## src/rtl/des_key_schedule.sv

```systemverilog
// DES key schedule.
//
// Captures a 64-bit DES key, applies PC-1 and then emits the sixteen 48-bit
// round subkeys one per round (K1..K16 for encrypt, K16..K1 for decrypt).
// Each subkey is PC-2 of the current C/D halves and comes from registers only.
//
// Parameters:
//   AUTO_ADV     1 = step every cycle while running, adv ignored; 0 = step on adv
// Ports:
//   clk          system clock, all state on rising edge
//   rst          synchronous reset, active-high
//   key_in       DES key, FIPS bit 1 = key_in[63]; parity bits are never used
//   key_load     capture key_in/decrypt and (re)start a schedule
//   decrypt      sampled with key_load; 1 = emit K16 first, rotate right
//   adv          consumer used the current subkey; step to the next round
//   subkey       current round subkey, PC-2 bit 1 = subkey[47]
//   round        emission index of the current subkey, 0..15
//   subkey_valid subkey/round are meaningful
//   done         one-cycle pulse after the last subkey is consumed
//   busy         schedule in progress (subkey_valid or done)

module des_key_schedule #(
  parameter int unsigned AUTO_ADV = 0
) (
  input  logic        clk,
  input  logic        rst,
  input  logic [63:0] key_in,
  input  logic        key_load,
  input  logic        decrypt,
  input  logic        adv,
  output logic [47:0] subkey,
  output logic [3:0]  round,
  output logic        subkey_valid,
  output logic        done,
  output logic        busy
);

  // Permuted choice 1, FIPS bit numbers of the key selected for C1..C28,D1..D28.
  localparam int unsigned Pc1Tab [56] = '{
    57, 49, 41, 33, 25, 17,  9,
     1, 58, 50, 42, 34, 26, 18,
    10,  2, 59, 51, 43, 35, 27,
    19, 11,  3, 60, 52, 44, 36,
    63, 55, 47, 39, 31, 23, 15,
     7, 62, 54, 46, 38, 30, 22,
    14,  6, 61, 53, 45, 37, 29,
    21, 13,  5, 28, 20, 12,  4
  };

  // Permuted choice 2, bit numbers of the 56-bit C||D selected for subkey bits 1..48.
  localparam int unsigned Pc2Tab [48] = '{
    14, 17, 11, 24,  1,  5,
     3, 28, 15,  6, 21, 10,
    23, 19, 12,  4, 26,  8,
    16,  7, 27, 20, 13,  2,
    41, 52, 31, 37, 47, 55,
    30, 40, 51, 45, 33, 48,
    44, 49, 39, 56, 34, 53,
    46, 42, 50, 36, 29, 32
  };

  typedef enum logic [1:0] {StIdle, StRun, StDone} state_e;

  function automatic logic [55:0] pc1(input logic [63:0] k);
    logic [55:0] o;
    o = '0;
    for (int i = 0; i < 56; i++) begin
      o[6'(55 - i)] = k[6'(64 - Pc1Tab[i])];
    end
    return o;
  endfunction

  function automatic logic [47:0] pc2(input logic [55:0] cd);
    logic [47:0] o;
    o = '0;
    for (int i = 0; i < 48; i++) begin
      o[6'(47 - i)] = cd[6'(56 - Pc2Tab[i])];
    end
    return o;
  endfunction

  // Bit 1 of a half is its MSB, so rotl moves the MSB to the LSB.
  function automatic logic [27:0] rotl(input logic [27:0] v, input logic two);
    return two ? {v[25:0], v[27:26]} : {v[26:0], v[27]};
  endfunction

  function automatic logic [27:0] rotr(input logic [27:0] v, input logic two);
    return two ? {v[1:0], v[27:2]} : {v[0], v[27:1]};
  endfunction

  state_e      state_q, state_d;
  logic [27:0] c_q, c_d;
  logic [27:0] d_q, d_d;
  logic [3:0]  round_q, round_d;
  logic        dec_q, dec_d;

  logic [55:0] load_cd;
  logic        step;
  logic        two_shift;

  assign load_cd = pc1(key_in);
  assign step    = (AUTO_ADV != 0) || adv;

  // Leaving emission index 0, 7 or 14 is a single-bit shift in both directions:
  // encrypt enters rounds 2, 9, 16 and decrypt mirrors the same schedule.
  assign two_shift = !((round_q == 4'd0) || (round_q == 4'd7) || (round_q == 4'd14));

  always_comb begin
    state_d = state_q;
    c_d     = c_q;
    d_d     = d_q;
    round_d = round_q;
    dec_d   = dec_q;
    if (key_load) begin
      // Decrypt starts unrotated: a full 28-shift schedule lands back on PC-1, i.e. K16.
      c_d     = decrypt ? load_cd[55:28] : rotl(load_cd[55:28], 1'b0);
      d_d     = decrypt ? load_cd[27:0]  : rotl(load_cd[27:0], 1'b0);
      dec_d   = decrypt;
      round_d = 4'd0;
      state_d = StRun;
    end else begin
      unique case (state_q)
        StIdle: begin
        end
        StRun: begin
          if (step) begin
            if (round_q == 4'd15) begin
              state_d = StDone;
            end else begin
              round_d = round_q + 4'd1;
              c_d     = dec_q ? rotr(c_q, two_shift) : rotl(c_q, two_shift);
              d_d     = dec_q ? rotr(d_q, two_shift) : rotl(d_q, two_shift);
            end
          end
        end
        StDone: begin
          state_d = StIdle;
        end
        default: begin
          state_d = StIdle;
        end
      endcase
    end
  end

  always_ff @(posedge clk) begin
    if (rst) begin
      state_q <= StIdle;
      c_q     <= '0;
      d_q     <= '0;
      round_q <= '0;
      dec_q   <= 1'b0;
    end else begin
      state_q <= state_d;
      c_q     <= c_d;
      d_q     <= d_d;
      round_q <= round_d;
      dec_q   <= dec_d;
    end
  end

  assign subkey       = pc2({c_q, d_q});
  assign round        = round_q;
  assign subkey_valid = (state_q == StRun);
  assign done         = (state_q == StDone);
  assign busy         = (state_q != StIdle);

endmodule

```

## config.mk

```make
export PLATFORM = ihp-sg13g2
export DESIGN_NAME = des_key_schedule
export DESIGN_NICKNAME = d
export VERILOG_FILES = /design/src/rtl/des_key_schedule.sv
export SDC_FILE = /design/constraint.sdc
export NUM_CORES = 1
export LEC_CHECK = 0
export BUFFER_PORTS_ARGS = -buffer_cell sg13g2_buf_2
export CAP_MARGIN = 20
export CELL_PAD_IN_SITES_DETAIL_PLACEMENT = 2
export CELL_PAD_IN_SITES_GLOBAL_PLACEMENT = 2
export CORE_ASPECT_RATIO = 1.2
export CORE_MARGIN = 18
export CORE_UTILIZATION = 40
export DETAILED_ROUTE_END_ITERATION = 7
export PLACE_DENSITY = 0.95
export SYNTH_ARGS = -nofsm -noshare
export SYNTH_HDL_FRONTEND = slang
export SYNTH_SLANG_ARGS = --single-unit
```

## constraint.sdc

```tcl
create_clock -name clk -period 1.9 [get_ports clk]
set_input_delay 0.095 -clock clk [delete_from_list [all_inputs] [get_ports clk]]
set_output_delay 0.095 -clock clk [all_outputs]
set_load 0.005 [all_outputs]
```

==> results of run 1 <==
[through the flow]
stage / power, mW / cell area, um^2 / hold WS (ns) / utilization (%) / setup slack (ns)
after floorplan: 2.376 / 13570 / 0.2368 / - / 0.6822
after global placement: 2.552 / 13710 / 0.2856 / 42.48 / 0.2259
after detailed placement: 2.594 / 13710 / 0.2950 / 42.48 / 0.1285
after CTS: 4.441 / 14480 / 0.02304 / 44.88 / 0.04859
after global routing: 4.591 / 14530 / 0.03787 / 45.03 / -0.04802
final: 4.443 / 14530 / 0.06647 / 45.03 / 0.05269
[per-layer routing]
layer / vias to the layer above / track usage, %
Metal1: 3961 / -
Metal2: 4527 / 38.12
Metal3: 770 / 17.59
Metal4: 10 / 2.393
Metal5: - / 0
[how the worst min path moves through the flow]
stage | slack, ns | end | depth (start not counted) | startpoint
3_5_place_dp | 0.30 | c_q[15] | 2 | c_q[15]
3_3_place_gp | 0.29 | c_q[15] | 2 | c_q[15]
6_report | 0.07 | c_q[0] | 3 | key_in[28]
5_1_grt | 0.04 | c_q[0] | 3 | key_in[28]
2_1_floorplan | 0.24 | c_q[0] | 2 | key_in[28]
4_1_cts | 0.02 | c_q[0] | 3 | key_in[28]
[cell type report]
type / instances / area (um^2) / share of cell area (%)
Multi-Input combinational cell: 723 / 7767 / 53.45
Sequential cell: 63 / 3088 / 21.25
Timing Repair Buffer: 243 / 2052 / 14.12
Clock buffer: 17 / 749.3 / 5.157
Tie cell: 79 / 573.4 / 3.946
Inverter: 52 / 295.7 / 2.035
Clock inverter: 1 / 5.443 / 0.03746
[layout by cell type (no fill, tap or decap), types with 54 or more instances in the layout]
master / instances
dfrbpq_1: 62
a221oi_1: 96
a21oi_1: 68
tiehi: 63
nand2_1: 54
buf_1: 140
o21ai_1: 102
nor2_1: 68
buf_2: 93
[cells by family after synthesis]
kind of cell / Yosys count
AO/OA/AOI/OAI: 346
AND/OR/NAND/NOR: 321
buffers and inverters: 233
flip-flops: 63
multiplexers: 54
XOR/XNOR: 2
other: 2
[tightest hold or removal path: stages]
cell	delay [ns]
buf_2	0.06
nand3_1	0.07
a221oi_1	0.09
[sequential cells by signal (all words and copies together), names as in the netlist]
signal   flops
c_q         28
d_q         28
round        4
state_q      2
dec_q        1
[what timing repair did]
action / CTS / global route
setup buffers: 0 / 4
hold buffers: 1 / 0
hold endpoints to repair: 2 / 0
cloned: 0 / 0
resized for setup: 1 / 3
pin swaps: 0 / 2
endpoints found under the setup margin: 1 / 16
[power breakdown]
group          internal, mW  switching (mW)
combinational         0.265           0.426
clock                  1.26           0.544
sequential             1.87          0.0733
==> flow_summary.toml, run 1 <==
[outcome]
status = "finished with violations"
violations = "max-fanout violations"

[routing]
vias = 9268
dr_wl_metal3_um = 18050
via_per_inst = 7.868
wl_um = 49610
ant_nets = 0
drc = 0
wl_metal2_um = 25180
topRoutingLayerUsed = "Metal5"
first_pass_iters = 5
drtIter0Drc = 904
wl_metal4_um = 6338
wl_per_cell_um = 42.11

[clock_tree]
cts_buffer_depth = 2
path_clk_slew_ns = 0.03
cts_tree = "done"
htreeDepth = 4
numCtsBuffers = 17
clk_latency_ns = 0.31
numClockSinks = 63
cts_root_buffer = "buf_8"

[setup_path]
endpoint_kind = "register"
r2r_cells = 8
cp_num_cells = 8
cp_slowest_cell = "dfrbpq_1"
max_stage_delay_ns = 0.25
critPathTopFamily = "compound AO/OA/AOI/OAI gates"
critPathCapture = "d_q[19]"
timing.rr.start = "round[3]"
required_ns = 2.05
startpoint = "round[3]"
ff2ff_setup_slack_ns = 0.05
startpoint_type = "register"
crit_type = "register to register"
crit_buf_inv = 3
arrival_ns = 2.00
reg2reg_to = "d_q[19]"
path_max_fanout = 8
crit_chain = "buf_2 -> or2_1 -> a21o_2 -> buf_2 -> buf_1 -> a221oi_1 -> a221oi_1 -> nor3_1"

[finish]
num_antenna_cells = 0
nNetsFinal = 1248
fill_cells = 2228
drive_gt1_share_pct = 11.38
area_growth_pct = 11.65
layoutNonFillerInstCount = 1178

[logic_synthesis]
yosys.area.top_type_share_pct = 23.72
synth.largest_area_cell = "dfrbpq_1"
synth_comb_area_leader = "compound AO/OA/AOI/OAI gates"
synth.distinct_cells = 41
synth-seq-area-share_pct = 23.72
synth_common_cells = "buf_1 (106), o21ai_1 (102), a221oi_1 (96), a21oi_1 (68), nor2_1 (68)"
synth_mux_area_share_pct = 7.989
synth.most_common_cell = "buf_1"
ys_warn_count = 1
syn_inst = 1021
synth_flop_cell = "dfrbpq_1"
synth_compound_area_share_pct = 29.66
synthXorXnorAreaFrac_pct = 0.2231
synth_area_per_cell_um2 = 12.75
synthTopCellsByArea = "dfrbpq_1 (24%), a221oi_1 (11%), mux2_1 (7.1%), o21ai_1 (7.1%), buf_1 (5.9%)"
synth_simple_gate_area_share_pct = 21.79
syn_area_um2 = 13010
ys_ff_latch = 63

[timing]
hold_viol = 0
rsz0062_at_grt = "true"
final-max-slew-violation-count = 0
tns_ns = 0
drv_fanout = 1
tightest_slew_ns = 0.4207
fin_skew_ns = 0.01238
period_share_pct = 97.23
post-route-min-period_ns = 1.847
timing.fmax_mhz = 541.3
slew_headroom_pct = 83.22
setup_viol = 0

[die]
die_w_um = 200.7
tapCellCount = 0
rows = 52
initial_utilization_pct = 40.33
die_h_um = 233.6
core-area_um2 = 32270
ios = 124
die-area_um2 = 46870

[run]
maxCapViolCount = 0

[pwr]
p_per_area_nw_per_um2 = 305.7
vdd_drop_max_uv = 7202
leakage_nw = 1155

[placed_design]
io_buffers = 75
dp.cells = 1155
gp_congestion = 0.5428
dp_hpwl_um = 36260

[global_route]
antenna_found_initial = 0
grt_pass1_vias = 8815
grt_max_degree = 17
track_usage_pct = 13.96
overflow = 0
grt_pass1_wl_um = 72760

[worst_hold_path]
hold_path_class = "input port to register"
Note: power is estimated with default switching activity, not from simulation.
==> run 2, diff against run 1 <==
Settings changed: ABC_AREA from default to 1, CORE_UTILIZATION 40 to 36, PLACE_DENSITY 0.95 to 0.94.
==> flow_summary.toml, run 2 <==
[placed_design]
place_ws_ns = 0.1393
io_buffers = 75
gp_congestion = 0.4995
dp_hpwl_um = 19590
dpl-instance-area_um2 = 9250
dp.cells = 781

[pwr]
finalPower_mw = 4.143
vdd_drop_max_uv = 12590
leakage_nw = 849.5
p_per_area_nw_per_um2 = 411.5

[die]
ios = 124
die_h_um = 204.5
die_w_um = 176.5
rows = 44
die-area_um2 = 36090
tapCellCount = 0
core-area_um2 = 23310
initial_utilization_pct = 36.56

[routing]
wl_metal4_um = 1468
first_pass_iters = 4
via_per_inst = 6.771
drc = 0
wl_per_cell_um = 33.28
ant_nets = 0
dr_wl_metal3_um = 10190
wl_metal2_um = 15070
wl_um = 26790
drtIter0Drc = 413
vias = 5451

[logic_synthesis]
synth-seq-area-share_pct = 36.22
ys_ff_latch = 63
ys_warn_count = 1
synthTopCellsByArea = "dfrbpq_1 (36%), nand3_1 (22%), nand2_1 (8.5%), a21oi_1 (7.1%), buf_1 (5.7%)"
synth.most_common_cell = "nand3_1"
synth.largest_area_cell = "dfrbpq_1"
synth_area_per_cell_um2 = 12.87
synth_flop_cell = "dfrbpq_1"
synth.distinct_cells = 24
synth_common_cells = "nand3_1 (202), nand2_1 (100), a21oi_1 (67), buf_1 (67), dfrbpq_1 (63)"
syn_area_um2 = 8522
yosys.area.top_type_share_pct = 36.22
syn_inst = 662

[timing]
setup_viol = 0
tns_ns = 0
slew_headroom_pct = 84.81
tightest_slew_ns = 0.3809
drv_fanout = 1
hold_viol = 0
rsz0062_at_grt = "false"
period_share_pct = 91.09
setup_ws_ns = 0.1692
fin_skew_ns = 0.01054
post-route-min-period_ns = 1.731
final-max-slew-violation-count = 0
whs_ns = 0.02666
timing.fmax_mhz = 577.8

[global_route]
track_usage_pct = 10.06
grt_pass1_wl_um = 41400
overflow = 0
antenna_found_initial = 0
grt_max_degree = 17
grt_pass1_vias = 5655

[clock_tree]
cts_tree = "done"
path_clk_slew_ns = 0.03
numCtsBuffers = 17
cts_root_buffer = "buf_8"
htreeDepth = 4
numClockSinks = 63
cts_buffer_depth = 2
clk_latency_ns = 0.30

[finish]
fin_area_um2 = 10070
final_cell_mix = "nand3_1 (202), nand2_1 (100), buf_2 (80)"
area_growth_pct = 18.14
fill_cells = 1656
layoutNonFillerInstCount = 805
final_common_cell = "nand3_1"
drive_gt1_share_pct = 14.53
utilization_pct = 43.19
num_antenna_cells = 0
nNetsFinal = 875

[setup_path]
crit_type = "register to register"
arrival_ns = 1.89
endpoint_kind = "register"
required_ns = 2.06
startpoint_type = "register"
ff2ff_setup_slack_ns = 0.17
path_max_fanout = 8

[run]
maxCapViolCount = 0

[outcome]
violations = "max-fanout violations"
status = "finished with violations"

[worst_hold_path]
hold_path_class = "input port to register"
-- run 2: changes by cell type after synthesis, sizes merged, moves of 21 or more --
cell	change
a221oi	-82
a21o	-24
nand2	+56
nor3	-34
mux2	-51
a22oi	-34
nand2b	-43
nor2	-53
inv	-36
nand3	+174
buf	-77
or2	-21
o21ai	-78
-- run 2: power breakdown --
group,switching [mW],internal (mW)
logic,0.287,0.158
registers,0.0465,1.87
clock network,0.519,1.26
-- run 2: cells by family after synthesis --
group | count (synthesis) | share of synthesized area (%)
simple gates | 351 | 35.28
buf+inv | 120 | 13.50
other cells | 2 | 0.1703
compound gates | 126 | 14.83
flops | 63 | 36.22
-- run 2: final cells by class --
cell class	count	area (um^2)	area share, %
sequential	63	3086	30.65
clock inverter	1	5.443	0.05406
inverter	16	92.53	0.9191
clock buffer	17	749.3	7.443
tie	79	573.4	5.695
multi-input combinational	477	4271	42.42
timing repair buffer	152	1290	12.81
-- run 2: critical path, stage by stage, from the launching register on --
cell      delay (ns)
dfrbpq_1        0.21
inv_1           0.08
nand2_1         0.07
nand3_1         0.08
buf_1           0.13
buf_1           0.20
buf_1           0.21
buf_2           0.17
nand3_1         0.13
nand3_1         0.08
nand3_1         0.13
a21oi_1         0.10
-- run 2: worst paths after layout --
kind / start / to / cells past startpoint
min: key_in[28] / c_q[0] / 3
max: round[0] / c_q[22] / 11
min reg2reg: c_q[16] / c_q[16] / 2
max reg2reg: round[0] / c_q[22] / 11
-- run 2: metal layers --
metal	up-vias	GRT usage (%)	share of wire, %
Metal1	2539	-	-
Metal2	2687	28.15	56
Metal3	219	13.23	38
Metal4	6	0.6468	5.5
Metal5	-	0	0.24
-- run 2: repair_timing --
action | CTS | global route
hold buffers | 2 | 0
endpoints found under the setup margin | 0 | 32
setup buffers | 0 | 4
resized for setup | 0 | 1
hold endpoints to repair | 5 | 0
